**src/rtl/monkey_motion_ctrl_if.sv**
```systemverilog
// Signal bundle between the collision/keyboard side and the monkey motion
// controller. Build option: MONKEY_LIVES_EN adds the lives/gameOver outputs.
//
// Handshake: startOfFrame and hitPulse bits are single-cycle strobes sampled
// on the rising clock edge. There is no back-pressure: every strobe is
// consumed by the controller, so no valid/ready pair exists on this bus.
// Keys are plain levels. All controller outputs are register-driven.
interface monkey_motion_ctrl_if;
    logic               startOfFrame;
    logic [2:0]         hitPulse;
    logic               keyLeft;
    logic               keyRight;
    logic               keyUp;
    logic               keyDown;
    logic               keyJump;
    logic signed [10:0] topLeftX;
    logic signed [10:0] topLeftY;
    logic [1:0]         motionState;
    logic [7:0]         score;
    logic               fruitPulse;
`ifdef MONKEY_LIVES_EN
    logic [1:0]         lives;
    logic               gameOver;

    modport master (
        output startOfFrame, hitPulse, keyLeft, keyRight, keyUp, keyDown, keyJump,
        input  topLeftX, topLeftY, motionState, score, fruitPulse, lives, gameOver
    );
    modport slave (
        input  startOfFrame, hitPulse, keyLeft, keyRight, keyUp, keyDown, keyJump,
        output topLeftX, topLeftY, motionState, score, fruitPulse, lives, gameOver
    );
`else
    modport master (
        output startOfFrame, hitPulse, keyLeft, keyRight, keyUp, keyDown, keyJump,
        input  topLeftX, topLeftY, motionState, score, fruitPulse
    );
    modport slave (
        input  startOfFrame, hitPulse, keyLeft, keyRight, keyUp, keyDown, keyJump,
        output topLeftX, topLeftY, motionState, score, fruitPulse
    );
`endif
endinterface

```
**src/rtl/monkey_motion_ctrl.sv**
```systemverilog
// Monkey movement controller: latches per-frame collision pulses, runs the
// FALL/WALK/CLIMB/JUMP state machine once per frame in x64 fixed point, and
// counts fruits. Build option: MONKEY_LIVES_EN adds a 3-life counter and a
// game-over freeze.
module monkey_motion_ctrl #(
    parameter int INIT_X      = 64,
    parameter int INIT_Y      = 32,
    parameter int OBJ_W       = 32,
    parameter int SCREEN_W    = 640,
    parameter int SCREEN_H    = 480,
    parameter int FIXED_SHIFT = 6,
    parameter int X_SPEED     = 128,
    parameter int CLIMB_SPEED = 96,
    parameter int JUMP_SPEED  = 320,
    parameter int GRAVITY     = 16,
    parameter int MAX_Y_SPEED = 384
) (
    input  logic                 clk,
    input  logic                 reset,
    monkey_motion_ctrl_if.slave  bus
);

    localparam int POS_W = 18;

    typedef enum logic [1:0] {
        FALL  = 2'd0,
        WALK  = 2'd1,
        CLIMB = 2'd2,
        JUMP  = 2'd3
    } motion_t;

    localparam logic signed [POS_W-1:0] ZERO_S   = '0;
    localparam logic signed [POS_W-1:0] INIT_XS  = POS_W'(INIT_X << FIXED_SHIFT);
    localparam logic signed [POS_W-1:0] INIT_YS  = POS_W'(INIT_Y << FIXED_SHIFT);
    localparam logic signed [POS_W-1:0] X_MAX_S  = POS_W'((SCREEN_W - OBJ_W) << FIXED_SHIFT);
    // Pixel Y above SCREEN_H means fixed-point Y at or past (SCREEN_H+1) << shift.
    localparam logic signed [POS_W-1:0] Y_EXIT_S = POS_W'((SCREEN_H + 1) << FIXED_SHIFT);
    localparam logic signed [POS_W-1:0] WALK_S   = POS_W'(X_SPEED);
    localparam logic signed [POS_W-1:0] CLIMB_S  = POS_W'(CLIMB_SPEED);
    localparam logic signed [POS_W-1:0] JUMP_S   = POS_W'(JUMP_SPEED);
    localparam logic signed [POS_W-1:0] GRAV_S   = POS_W'(GRAVITY);
    localparam logic signed [POS_W-1:0] MAX_YS   = POS_W'(MAX_Y_SPEED);

    motion_t                  state;
    motion_t                  stateNext;
    logic signed [POS_W-1:0]  posX, posY, xSpd, ySpd;
    logic signed [POS_W-1:0]  posXNext, posYNext, xSpdNext, ySpdNext;
    logic signed [POS_W-1:0]  ySum, yGrav, xSum, keyXSpd, moveXSpd;
    logic                     respawn;
    logic                     floorF, ropeF;
    logic [7:0]               score;
    logic                     fruitPulse;
    logic                     frozen;

`ifdef MONKEY_LIVES_EN
    logic [1:0] lives;
    logic       gameOver;

    assign frozen       = gameOver;
    assign bus.lives    = lives;
    assign bus.gameOver = gameOver;
`else
    assign frozen = 1'b0;
`endif

    // Next motion state, speeds and position for the coming frame update.
    always_comb begin
        stateNext = state;
        moveXSpd  = xSpd;
        ySpdNext  = ySpd;
        xSpdNext  = xSpd;
        posXNext  = posX;
        posYNext  = posY;
        respawn   = 1'b0;
        ySum      = ySpd + GRAV_S;
        yGrav     = (ySum > MAX_YS) ? MAX_YS : ySum;
        xSum      = ZERO_S;

        case ({bus.keyLeft, bus.keyRight})
            2'b10:   keyXSpd = -WALK_S;
            2'b01:   keyXSpd = WALK_S;
            default: keyXSpd = ZERO_S;
        endcase

        case (state)
            FALL: begin
                ySpdNext = yGrav;
                if (floorF) begin
                    // Landing keeps the pre-update Y so the sprite does not sink.
                    stateNext = WALK;
                    ySpdNext  = ZERO_S;
                end
            end
            WALK: begin
                moveXSpd = keyXSpd;
                ySpdNext = ZERO_S;
                if (!floorF) begin
                    stateNext = FALL;
                end else if (bus.keyUp && ropeF) begin
                    stateNext = CLIMB;
                end else if (bus.keyJump) begin
                    stateNext = JUMP;
                    ySpdNext  = -JUMP_S;
                end
            end
            CLIMB: begin
                moveXSpd = ZERO_S;
                if (bus.keyUp)
                    ySpdNext = -CLIMB_S;
                else if (bus.keyDown)
                    ySpdNext = CLIMB_S;
                else
                    ySpdNext = ZERO_S;
                if (!ropeF) begin
                    stateNext = FALL;
                end else if (floorF && bus.keyDown) begin
                    stateNext = WALK;
                    ySpdNext  = ZERO_S;
                end
            end
            default: begin  // JUMP: floor contact is ignored while rising
                ySpdNext = yGrav;
                if (yGrav >= ZERO_S)
                    stateNext = FALL;
            end
        endcase

        // Horizontal clamp to the visible area; hitting an edge kills X speed.
        xSpdNext = moveXSpd;
        xSum     = posX + moveXSpd;
        if (xSum < ZERO_S) begin
            posXNext = ZERO_S;
            xSpdNext = ZERO_S;
        end else if (xSum > X_MAX_S) begin
            posXNext = X_MAX_S;
            xSpdNext = ZERO_S;
        end else begin
            posXNext = xSum;
        end

        posYNext = posY + ySpdNext;

        // Dropping below the screen restarts the monkey at its spawn point.
        if (posYNext >= Y_EXIT_S) begin
            respawn   = 1'b1;
            stateNext = FALL;
            posXNext  = INIT_XS;
            posYNext  = INIT_YS;
            xSpdNext  = ZERO_S;
            ySpdNext  = ZERO_S;
        end
    end

    // Motion registers advance only on the start-of-frame strobe.
    always_ff @(posedge clk or posedge reset) begin
        if (reset) begin
            state <= FALL;
            posX  <= INIT_XS;
            posY  <= INIT_YS;
            xSpd  <= ZERO_S;
            ySpd  <= ZERO_S;
        end else if (bus.startOfFrame && !frozen) begin
            state <= stateNext;
            posX  <= posXNext;
            posY  <= posYNext;
            xSpd  <= xSpdNext;
            ySpd  <= ySpdNext;
        end
    end

    // Hit flags: a pulse arriving with startOfFrame belongs to the next frame.
    always_ff @(posedge clk or posedge reset) begin
        if (reset) begin
            floorF <= 1'b0;
            ropeF  <= 1'b0;
        end else if (!frozen) begin
            if (bus.startOfFrame) begin
                floorF <= bus.hitPulse[0];
                ropeF  <= bus.hitPulse[1];
            end else begin
                floorF <= floorF | bus.hitPulse[0];
                ropeF  <= ropeF | bus.hitPulse[1];
            end
        end
    end

    // Fruit score, saturating at 255, with a one-cycle echo pulse per fruit.
    always_ff @(posedge clk or posedge reset) begin
        if (reset) begin
            score      <= 8'd0;
            fruitPulse <= 1'b0;
        end else begin
            fruitPulse <= bus.hitPulse[2] && !frozen;
            if (bus.hitPulse[2] && !frozen && (score != 8'd255))
                score <= score + 8'd1;
        end
    end

`ifdef MONKEY_LIVES_EN
    // Each respawn costs a life; losing the last one freezes the game.
    always_ff @(posedge clk or posedge reset) begin
        if (reset) begin
            lives    <= 2'd3;
            gameOver <= 1'b0;
        end else if (bus.startOfFrame && !frozen && respawn) begin
            lives <= lives - 2'd1;
            if (lives == 2'd1)
                gameOver <= 1'b1;
        end
    end
`endif

    assign bus.topLeftX    = posX[FIXED_SHIFT+10:FIXED_SHIFT];
    assign bus.topLeftY    = posY[FIXED_SHIFT+10:FIXED_SHIFT];
    assign bus.motionState = state;
    assign bus.score       = score;
    assign bus.fruitPulse  = fruitPulse;

endmodule

```
**src/flat_wrapper.sv**
```systemverilog
// flat-port wrapper written by rule: the top's interface ports become plain ports
module monkey_motion_ctrl_flat 
#(
    parameter int INIT_X      = 64,
    parameter int INIT_Y      = 32,
    parameter int OBJ_W       = 32,
    parameter int SCREEN_W    = 640,
    parameter int SCREEN_H    = 480,
    parameter int FIXED_SHIFT = 6,
    parameter int X_SPEED     = 128,
    parameter int CLIMB_SPEED = 96,
    parameter int JUMP_SPEED  = 320,
    parameter int GRAVITY     = 16,
    parameter int MAX_Y_SPEED = 384
)
  (clk, reset, bus_startOfFrame, bus_hitPulse, bus_keyLeft, bus_keyRight, bus_keyUp, bus_keyDown, bus_keyJump, bus_topLeftX, bus_topLeftY, bus_motionState, bus_score, bus_fruitPulse);
  monkey_motion_ctrl_if bus_i ();
  input  logic clk;
  input  logic reset;
  input wire logic [$bits(bus_i.startOfFrame)-1:0] bus_startOfFrame;
  input wire logic [$bits(bus_i.hitPulse)-1:0] bus_hitPulse;
  input wire logic [$bits(bus_i.keyLeft)-1:0] bus_keyLeft;
  input wire logic [$bits(bus_i.keyRight)-1:0] bus_keyRight;
  input wire logic [$bits(bus_i.keyUp)-1:0] bus_keyUp;
  input wire logic [$bits(bus_i.keyDown)-1:0] bus_keyDown;
  input wire logic [$bits(bus_i.keyJump)-1:0] bus_keyJump;
  output wire logic [$bits(bus_i.topLeftX)-1:0] bus_topLeftX;
  output wire logic [$bits(bus_i.topLeftY)-1:0] bus_topLeftY;
  output wire logic [$bits(bus_i.motionState)-1:0] bus_motionState;
  output wire logic [$bits(bus_i.score)-1:0] bus_score;
  output wire logic [$bits(bus_i.fruitPulse)-1:0] bus_fruitPulse;
  assign bus_i.startOfFrame = bus_startOfFrame;
  assign bus_i.hitPulse = bus_hitPulse;
  assign bus_i.keyLeft = bus_keyLeft;
  assign bus_i.keyRight = bus_keyRight;
  assign bus_i.keyUp = bus_keyUp;
  assign bus_i.keyDown = bus_keyDown;
  assign bus_i.keyJump = bus_keyJump;
  assign bus_topLeftX = bus_i.topLeftX;
  assign bus_topLeftY = bus_i.topLeftY;
  assign bus_motionState = bus_i.motionState;
  assign bus_score = bus_i.score;
  assign bus_fruitPulse = bus_i.fruitPulse;
  monkey_motion_ctrl #(.INIT_X(INIT_X), .INIT_Y(INIT_Y), .OBJ_W(OBJ_W), .SCREEN_W(SCREEN_W), .SCREEN_H(SCREEN_H), .FIXED_SHIFT(FIXED_SHIFT), .X_SPEED(X_SPEED), .CLIMB_SPEED(CLIMB_SPEED), .JUMP_SPEED(JUMP_SPEED), .GRAVITY(GRAVITY), .MAX_Y_SPEED(MAX_Y_SPEED)) u_core (.clk(clk), .reset(reset), .bus(bus_i));
endmodule
```
**config.mk**
```make
export PLATFORM = asap7
export DESIGN_NAME = monkey_motion_ctrl_flat
export DESIGN_NICKNAME = d
export VERILOG_FILES = /design/src/rtl/monkey_motion_ctrl_if.sv /design/src/rtl/monkey_motion_ctrl.sv /design/src/flat_wrapper.sv
export SDC_FILE = /design/constraint.sdc
export NUM_CORES = 1
export LEC_CHECK = 0
export BUFFER_PORTS_ARGS = -buffer_cell BUFx2_ASAP7_75t_R
export CORE_UTILIZATION = 45
export CORNER = TC
export CTS_CLUSTER_DIAMETER = 50
export CTS_CLUSTER_SIZE = 25
export DETAILED_ROUTE_END_ITERATION = 8
export MAX_ROUTING_LAYER = M5
export PLACE_DENSITY = 0.66
export SETUP_SLACK_MARGIN = 30.0
export SKIP_LAST_GASP = 1
export SLEW_MARGIN = 15
export SYNTH_ARGS = -nofsm -noshare
export SYNTH_HDL_FRONTEND = slang
export SYNTH_SLANG_ARGS = --single-unit
```
**constraint.sdc**
```tcl
# times in ps, capacitances in fF
create_clock -name clk -period 876 [get_ports clk]
set_clock_uncertainty 20 [all_clocks]
set_input_delay 87.6 -clock clk [delete_from_list [all_inputs] [get_ports clk]]
set_output_delay 87.6 -clock clk [all_outputs]
set_load 1 [all_outputs]
```
==> results of run 1 <==
[final timing paths]
kind / from / end / slack, ps / cells after the start
worst max-delay path: u_core.bus.motionState[0] / u_core.posX[3] / 23 / 28
worst max register to register: u_core.bus.motionState[0] / u_core.posX[3] / 23 / 28
min in group asynchronous: reset / u_core.bus.fruitPulse / 22 / 2
max in group asynchronous: reset / u_core.posY[11] / 658 / 3
worst min-delay path: bus_hitPulse[2] / u_core.bus.fruitPulse / 16 / 2
worst min register to register: u_core.posX[7] / u_core.posX[7] / 34 / 1
[power by group]
part	internal, mW	leakage [nW]	switching [mW]
clock	0.0282	2.20	0.0466
combinational	0.312	70.5	0.349
sequential	0.139	12.9	0.0449
total	0.480	85.6	0.441
[layout make-up]
| cell class | instances | area, um^2 |
|---|---|---|
| well taps | 112 | 3.27 |
| fillers | 1261 | 116 |
| multi-input cells | 545 | 64.0 |
| flip-flops and latches | 83 | 31.5 |
| clock buffers | 10 | 1.12 |
| clock inverters | 6 | 1.28 |
| repair buffers | 75 | 6.12 |
| inverters | 66 | 2.95 |
| tie cells | 84 | 3.67 |
[registers in the layout, indices dropped and copies added (netlist names)]
signal and cells:
u_core.posY 18, u_core.xSpd 18, u_core.ySpd 18, u_core.posX 16, u_core.bus.score 8, u_core.bus.motionState 2, u_core.bus.fruitPulse 1, u_core.floorF 1
u_core.ropeF 1
[per-stage QoR]
step | std cells | util [%] | power, mW
after floorplan | 846 | - | 0.784
after global placement | 955 | 48.2 | 0.833
after detailed placement | 955 | 48.2 | 0.832
after CTS | 977 | 49.5 | 0.920
after global routing | 981 | 49.6 | 0.959
final | 981 | 49.6 | 0.921
[worst max-delay path: cells and delay by family, from the launching register on]
kind	cells	cell delay, ps
simple gates	6	164
fa+ha+maj	7	202
buf+inv	4	84
xor+xnor	2	69
compound gates	9	221
flops	1	67
[what timing repair did]
item / in CTS / in global routing
gates resized for setup: 5 / 1
gates cloned: 2 / 0
pin swaps: 15 / 1
hold buffers: 1 / 0
setup buffers: 3 / 4
endpoints found under the hold margin: 1 / 0
setup endpoints to repair: 24 / 36
[cells in the final DEF (no fill, tap or decap), types with 3 or more instances in the layout]
cell type    count
NOR2x1          29
OA211x2          8
BUFx6f           3
AND4x1           8
BUFx3           30
OA31x2           8
XNOR2x2         52
AND2x2          24
OR2x2           34
DFFASRHQNx1     83
OR4x1           12
AND3x1          20
AO32x1           9
AO22x1           5
AND5x1           5
AOI221x1         3
AOI211x1         4
AO31x2           7
AO21x1          55
BUFx2           42
INVx1           63
OAI22x1         34
MAJx2           16
NAND2x1         36
OR3x1           39
OAI21x1         29
OA22x2           6
AOI21x1         12
AO221x1          6
XOR2x2          20
FAx1             5
BUFx4            9
OA21x2          40
TIEHIx1         83
[routing by layer]
layer	track usage, %	vias up
M2	20.0	4184
M1	-	2766
M3	18.0	298
M7	-	-
M6	-	0
M5	1.34	0
M4	1.75	34
[cells by family after synthesis]
family                     count (synthesis)
AOI/OAI and AO/OA                        236
and+or+nand+nor                          215
buffers and inverters                    134
DFF                                       83
xor gates and xnor gates                  73
adders and majority gates                 21
other                                      2
==> results.ini, run 1 <==
[global_routing]
global_route.usage.total_pct=11.0
grt_start_max_net_pins=47
first_pass_grt_wire_length_um=3330
grt_remaining_overflow=0
grt_pass1_vias=6636

[cts]
root_buffer=BUFx4
cts.path.max_buffers=2
clock_sink_count=83
tritoncts=done
clkLatencyLatePin_ps=68
htreeDepth=3
cts.reportedPaths.clkPinSlew_ps=31
numCtsBuffers=9

[setup_path]
worst_path_most_repeated_cell=FAx1
critPathCaptureType=register
crit_arrival_ps=878
worst_path_max_delay_cell=DFFASRHQNx1
critPathMaxStageDelay_ps=67
worst-setup-path-type=reg2reg
worstSetupStartpointType=register
required_time_at_the_worst_slack_endpoint_ps=901
critical_path_fanout_max=4

[synthesis]
syn_area_um2=104
ys.warnings.count=1
synth-simple-area-share_pct=18.8
synth_adder_area_share_pct=3.00
synth-xor-area-share_pct=11.3
synth_compound_gate_area_share_pct=28.3
dominant_combinational_cell_family_by_area_after_synthesis=compound AO/OA/AOI/OAI gates
synth-seq-cells=83
postSynthAreaPerCell_um2=0.136
synth_cell_type_count=47
netlist.top_cell.by_area=DFFASRHQNx1
cells_after_synth=764
synthMostInstantiatedCell=DFFASRHQNx1
synth_top_area_share_pct=30.2
postSynth.asyncResetShare_pct=100
synth.cells.most_frequent=83 x DFFASRHQNx1, 65 x INVx1, 56 x BUFx2
ys.flop_type=DFFASRHQNx1
synth.top_cells.by_area=DFFASRHQNx1 30%, XNOR2x2 8.0%, OAI22x1 4.8%
yosysSeqAreaShare_pct=30.2

[timing]
final.setup.worst_slack_ps=22.7
final_max_slew_viol_count=0
rsz0062_at_grt=yes
fin_tns_setup_ps=0
fmaxAchievable_mhz=1170
tightestPinTransition_ps=186
hold_ws_ps=16.0
final.min_clock_period_ps=853
min_period_over_period_pct=97.4
slew_headroom_pct=41.8
finalHoldViolations=0
setup_viol=0

[routing]
drcViolationCount=0
first_iter_violations=103
detail_route.vias_per_cell=7.42
antenna_violating_nets_post_route=0
routed_wire_per_std_cell_um=2.11
maxUsedRoutingLayer=M5
wl_m3_um=1080
wirelength_um=2070
dr.pass1.iters=4
routed-wl-m4_um=124
total_routed_wire_length_on_the_m2_layer_um=837
dr_total_vias=7282

[job]
timing.max_cap.violations=0

[pwr]
ir_worst_vdd_uv=2550
power.density_cell_area_nw_per_um2=8080
p_leak_nw=85.6

[hold_path]
min_path_type=in2reg

[die]
floorplan.rows=56
initial_core_util_pct=45.4
die_h_um=17.2
design.portCount=44
core_region_area_um2=229
design.die.area_um2=296
die-width_um=17.2

[placed_design]
place_hpwl_um=1490
place_area_um2=111
numPortBuffers=42
post-place-ws_ps=18.6
gp_congestion=0.600

[final_layout]
syn2layout_area_growth_pct=9.46
final_layout_size_suffix_gt1_share_pct=36.9
design_area_um2=114
insertedDiodeCount=0
final_net_count=880

[status]
outcome=finished clean

(Power assumes the default switching activity.)
==> run 2, diff against run 1 <==
--- a/config.mk
+++ b/config.mk
@@ -11,8 +11,9 @@
 export CTS_CLUSTER_DIAMETER = 50
 export CTS_CLUSTER_SIZE = 25
 export DETAILED_ROUTE_END_ITERATION = 8
+export GPL_TIMING_DRIVEN = 0
 export MAX_ROUTING_LAYER = M5
-export PLACE_DENSITY = 0.66
+export PLACE_DENSITY = 0.71
 export SETUP_SLACK_MARGIN = 30.0
 export SKIP_LAST_GASP = 1
 export SLEW_MARGIN = 15
==> run 2 against run 1 <==
  * The flow now finishes with violations (negative setup slack)
  * Global-route usage grew 0.92 points
  * Die area did not move
  * Register-to-register slack worse by 59 ps
  * Sequential cell count stayed put
  * Clock-buffer cell count grew 1
  * Critical path depth up 4
  * Hold slack got worse by 7.2 ps
  * Final area increased by 6.3%
  * Setup slack worse by 59 ps
  * Sequential power shrank 3%
  * Routed wire length up 10%
  * Critical path type unchanged
  * Highest routed layer unchanged
==> results.ini, run 2 (synthesis gave the netlist of run 1 again) <==
[global_routing]
grt_start_max_net_pins=33
grt_remaining_overflow=0
grt_use_m4_pct=1.25
globalRoutem3Util_pct=19.5
first_pass_grt_wire_length_um=3540
grt_pass1_vias=6860
gr-usage-m2_pct=21.7
global_route.usage.total_pct=12.0
busiest_layer=M2

[pwr]
p_leak_nw=98.3
power.density_cell_area_nw_per_um2=8490
ir_worst_vdd_uv=2710

[routing]
routed-wl-m4_um=162
wl_m3_um=1190
antenna_violating_nets_post_route=0
wirelength_um=2270
drcViolationCount=0
routed_wire_per_std_cell_um=2.15
first_iter_violations=145
total_routed_wire_length_on_the_m2_layer_um=884
detail_route.vias_per_cell=7.28
dr_total_vias=7692
dr.pass1.iters=4

[timing]
final.setup.worst_slack_ps=-35.9
final.min_clock_period_ps=912
tightestPinTransition_ps=106
finalHoldViolations=0
slew_headroom_pct=66.8
final_max_slew_viol_count=0
hold_ws_ps=8.80
fin_tns_setup_ps=-766
rsz0062_at_grt=yes
fmaxAchievable_mhz=1100
setup_viol=27
min_period_over_period_pct=104

[setup_path]
critPathCaptureType=register
timing.reg2reg.worst_path_depth=32
worstSetupEndpoint=u_core.posX[1]
worst_path_max_delay_cell=DFFASRHQNx1
worstReg2RegEnd=u_core.posX[1]
worstSetupStartpointType=register
setup.worst_path.start=u_core.bus.motionState[0]
worst_path_most_repeated_cell=FAx1
critPathMaxStageDelay_ps=69
critical_path_fanout_max=5
crit_arrival_ps=938
required_time_at_the_worst_slack_endpoint_ps=902
timing.rr.start=u_core.bus.motionState[0]
setup.reg_to_reg.worst_slack_ps=-36
worst-setup-path-type=reg2reg

[final_layout]
reg_top3=u_core.posY (18), u_core.xSpd (18), u_core.ySpd (18)
syn2layout_area_growth_pct=16.4
leading_cell_type_in_the_layout_fill_and_taps_excluded=BUFx2
insertedDiodeCount=0
final_net_count=955
final_layout_size_suffix_gt1_share_pct=41.9
most-common-layout-cells=95 x BUFx2, 83 x DFFASRHQNx1, 83 x TIEHIx1, 63 x INVx1, 55 x AO21x1
finished_layout_cells=1056
finalCoreUtilization_pct=52.8
filler_instances=1186

[cts]
clock_sink_count=83
cts.reportedPaths.clkPinSlew_ps=28
numCtsBuffers=9
htreeDepth=3
tritoncts=done
root_buffer=BUFx4
cts.path.max_buffers=2
clkLatencyLatePin_ps=66

[die]
die-width_um=17.2
die_h_um=17.2
design.portCount=44
initial_core_util_pct=45.4
floorplan.rows=56
core_region_area_um2=229
design.die.area_um2=296

[hold_path]
min_path_type=in2async

[placed_design]
gp_congestion=0.643
place_hpwl_um=1670
post-place-ws_ps=-140
numPortBuffers=42
numPlacedInstances=1002

[status]
failed_checks=negative setup slack
outcome=finished, violations left

[job]
timing.max_cap.violations=0

==> run 2: cell count changes in the layout (fill, tap and decap cells not counted), moves of 2 or more <==
cell	previous run	this run
BUFx4f	0	2
INVx4	0	2
CKINVDCx5p33	2	0
BUFx16f	0	2
BUFx6f	3	15
BUFx2	42	95
BUFx3	30	32
BUFx12f	0	5
==> run 2: worst max-delay path, delay by kind of cell, from the launching register on <==
| kind | cells | cell delay (ps) |
|---|---|---|
| AO/OA/AOI/OAI | 9 | 221 |
| XOR/XNOR | 2 | 62 |
| adder cells (fa/ha/maj) | 7 | 205 |
| buffers and inverters | 8 | 156 |
| flip-flops | 1 | 69 |
| AND/OR/NAND/NOR | 6 | 151 |
==> run 2: through the flow <==
stage | cell area, um^2 | power (mW)
floorplan | 108 | 0.784
finish | 121 | 1.03
global placement | 114 | 0.879
CTS | 119 | 1.00
global route | 121 | 1.06
detailed placement | 115 | 0.881
==> run 2: how the worst min path moves through the flow <==
stage,slack [ps],cells past startpoint,end
after floorplan,33,1,u_core.xSpd[9]
after global placement,35,1,u_core.xSpd[12]
after detailed placement,36,1,u_core.xSpd[12]
after CTS,0.4,1,u_core.bus.fruitPulse
after global routing,5,2,u_core.bus.fruitPulse
final,9,2,u_core.bus.fruitPulse
==> run 2: final cells by class <==
type / count / area (um^2) / share of cell area [%]
plain buffers: 68 / 6.62 / 5.47
inverters: 66 / 2.95 / 2.43
multi-input cells: 545 / 64.1 / 52.9
clock buffers: 11 / 1.20 / 0.987
clock inverters: 5 / 0.437 / 0.361
well taps: 112 / 3.27 / 2.70
repair buffers: 82 / 7.41 / 6.12
tie cells: 84 / 3.67 / 3.03
flip-flops and latches: 83 / 31.5 / 26.0
==> run 2: layer usage <==
metal | vias to the layer above | part of all wire [%]
M2 | 4378 | 39
M4 | 34 | 7.1
M6 | 0 | 0
M7 | - | 0
M1 | 2916 | -
M3 | 364 | 52
M5 | 0 | 1.6
==> run 2: what timing repair did <==
item / 4_1_cts / 5_1_grt
gates cloned: 1 / 1
hold buffers: 0 / 1
pin swaps: 21 / 6
setup buffers: 19 / 16
resized for setup: 20 / 3
endpoints found under the setup margin: 68 / 65
endpoints found under the hold margin: 0 / 1
==> run 2: report_power, final <==
group	internal, mW	leakage, nW	switching (mW)	total, mW
logic	0.391	83.4	0.389	0.780
registers	0.140	12.9	0.0383	0.178
clock network	0.0273	1.96	0.0428	0.0700
==> run 3, diff against run 2 <==
--- a/config.mk
+++ b/config.mk
@@ -5,6 +5,7 @@
 export SDC_FILE = /design/constraint.sdc
 export NUM_CORES = 1
 export LEC_CHECK = 0
+export ABC_AREA = 1
 export BUFFER_PORTS_ARGS = -buffer_cell BUFx2_ASAP7_75t_R
 export CORE_UTILIZATION = 45
 export CORNER = TC
==> run 3 against run 2 <==
  * The run now ends clean
  * Via count shrank 0.94%
  * Setup slack gained 89 ps
  * Synthesized cell count grew 18%
  * Die area grew 6.6%
  * Global-route usage shrank 0.95 points
  * Combinational power shrank 6.5%
==> results.ini, run 3 <==
[timing]
final_max_slew_viol_count=0
setup_viol=0
final.min_clock_period_ps=823
final.setup.worst_slack_ps=53.2
rsz0062_at_grt=no
tightestPinTransition_ps=97.2
fmaxAchievable_mhz=1220
min_period_over_period_pct=93.9
finalHoldViolations=0
slew_headroom_pct=69.6

[synthesis]
synthMostInstantiatedCell=NAND2x1
ys.warnings.count=1
syn_area_um2=112
postSynth.asyncResetShare_pct=100
yosysSeqAreaShare_pct=28.1
cells_after_synth=904
synth_top_area_share_pct=28.1
ys.flop_type=DFFASRHQNx1
synth.cells.most_frequent=155 x NAND2x1, 138 x INVx1, 112 x OAI21x1
synth-seq-cells=83
postSynthAreaPerCell_um2=0.124
synth_cell_type_count=36
synth.top_cells.by_area=DFFASRHQNx1 28%, NAND2x1 12%, OAI21x1 12%
netlist.top_cell.by_area=DFFASRHQNx1

[die]
initial_core_util_pct=45.5
core_region_area_um2=246
design.portCount=44
die_h_um=17.8
floorplan.rows=58
design.die.area_um2=316
die-width_um=17.8

[placed_design]
place_hpwl_um=1770
numPortBuffers=42
gp_congestion=0.635
place_area_um2=123
post-place-ws_ps=-7.75

[cts]
tritoncts=done
clock_sink_count=83
htreeDepth=3
root_buffer=BUFx4
clkLatencyLatePin_ps=67
numCtsBuffers=9
cts.reportedPaths.clkPinSlew_ps=29
cts.path.max_buffers=2

[final_layout]
design_area_um2=126
final_net_count=1070
most-common-layout-cells=154 x NAND2x1, 136 x INVx1, 112 x OAI21x1, 84 x BUFx2
final_layout_size_suffix_gt1_share_pct=27.1
filler_instances=1332
reg_top3=u_core.posY (18), u_core.xSpd (18), u_core.ySpd (18)
finalCoreUtilization_pct=51.1
leading_cell_type_in_the_layout_fill_and_taps_excluded=NAND2x1
insertedDiodeCount=0
syn2layout_area_growth_pct=12.4

[setup_path]
critical_path_fanout_max=10
critPathCaptureType=register
required_time_at_the_worst_slack_endpoint_ps=906
worstSetupStartpointType=register
worst-setup-path-type=reg2reg
worstReg2RegEnd=u_core.posX[5]
setup.reg_to_reg.worst_slack_ps=53
timing.reg2reg.worst_path_depth=25
timing.rr.start=u_core.bus.motionState[0]
crit_arrival_ps=852

[global_routing]
first_pass_grt_wire_length_um=3480
global_route.usage.total_pct=11.0
grt_remaining_overflow=0
grt_pass1_vias=7074
grt_start_max_net_pins=32

[routing]
detail_route.vias_per_cell=6.49
antenna_violating_nets_post_route=0
first_iter_violations=108
dr_total_vias=7620
routed_wire_per_std_cell_um=1.86
drcViolationCount=0
wirelength_um=2190
dr.pass1.iters=3

[status]
outcome=finished clean

[pwr]
post-layout-total-power_mw=0.955
power.density_cell_area_nw_per_um2=7590
ir_worst_vdd_uv=2690
p_leak_nw=98.8

[job]
timing.max_cap.violations=0

[hold_path]
min_path_type=in2async

## run 3: cell count changes after synthesis, moves of 31 or more
cell	before	now
OAI21x1	29	112
OA21x2	40	8
OR3x1	39	4
NAND2x1	37	155
AOI21x1	12	47
NOR2x1	29	60
XOR2x2	20	61
XNOR2x2	52	4
INVx1	65	138
OAI22x1	34	0
## run 3: layout make-up
class                      count  area, um^2  share of cell area, %
multi-input combinational    623        69.9                   55.6
sequential                    83        31.5                   25.0
inverter                     147        6.62                   5.27
timing repair buffer          57        4.94                   3.93
buffer                        49        4.14                   3.29
tie                           84        3.67                   2.92
tap                          116        3.38                   2.69
clock buffer                  11        1.20                  0.951
clock inverter                 5       0.437                  0.348
## run 3: logic make-up after synthesis
logic type | share of synthesized area [%]
simple gates | 30.3
compound gates | 21.6
buf+inv | 9.50
flops | 28.1
xor+xnor | 9.32
fa+ha+maj | 1.15
other cells | 0.0782
## run 3: per-layer routing
metal	wire [um]	global-route usage, %
M5	52	2.22
M2	866	20.0
M6	0	-
M3	1140	17.8
M7	0	-
M4	129	0.993
## run 3: how the worst max path moves through the flow
| stage | to | start |
|---|---|---|
| 2_1_floorplan | u_core.xSpd[2] | u_core.bus.motionState[1] |
| 3_3_place_gp | u_core.xSpd[4] | u_core.bus.motionState[0] |
| 3_5_place_dp | u_core.xSpd[5] | u_core.bus.motionState[0] |
| 4_1_cts | u_core.xSpd[5] | u_core.bus.motionState[1] |
| 5_1_grt | u_core.posX[1] | u_core.bus.motionState[1] |
| 6_report | u_core.posX[5] | u_core.bus.motionState[0] |
## run 3: through the flow
step | setup TNS (ps) | cells | hold slack (ps)
final | 0 | 1175 | 15.6
after global routing | 0 | 1175 | 11.0
after CTS | 0 | 1167 | 15.0
after detailed placement | -100 | 1146 | 40.4
after global placement | -15.6 | 1144 | 38.9
after floorplan | 0 | 986 | 36.8
## run 3: power breakdown
group	leakage (nW)	switching, mW	internal (mW)
combinational	84.1	0.441	0.287
sequential	12.7	0.0230	0.133
clock	1.96	0.0425	0.0273
## run 3: what timing repair did
item,CTS,global route
setup buffers,4,5
endpoints found under the hold margin,1,0
pin swaps,2,4
endpoints found under the setup margin,31,30
gates cloned,0,3
hold buffers,1,0
resized for setup,2,11
## run 3: critical path: stages (launching register included)
cell         delay (ps)
DFFASRHQNx1          79
NOR2x1               28
NOR2x2               24
INVx3                21
BUFx6f               27
NAND2x2              15
NOR2x1               16
FAx1                 29
FAx1                 39
AO21x1               31
AO221x1              31
FAx1                 19
INVx1                23
FAx1                 54
INVx1                20
OR5x1                49
OR3x1                29
OR4x1                38
OA211x2              34
OR3x1                33
NAND2x1              20
NAND2x1              17
NOR2x1               15
OAI21x1              35
BUFx3                41
OAI21x1              14
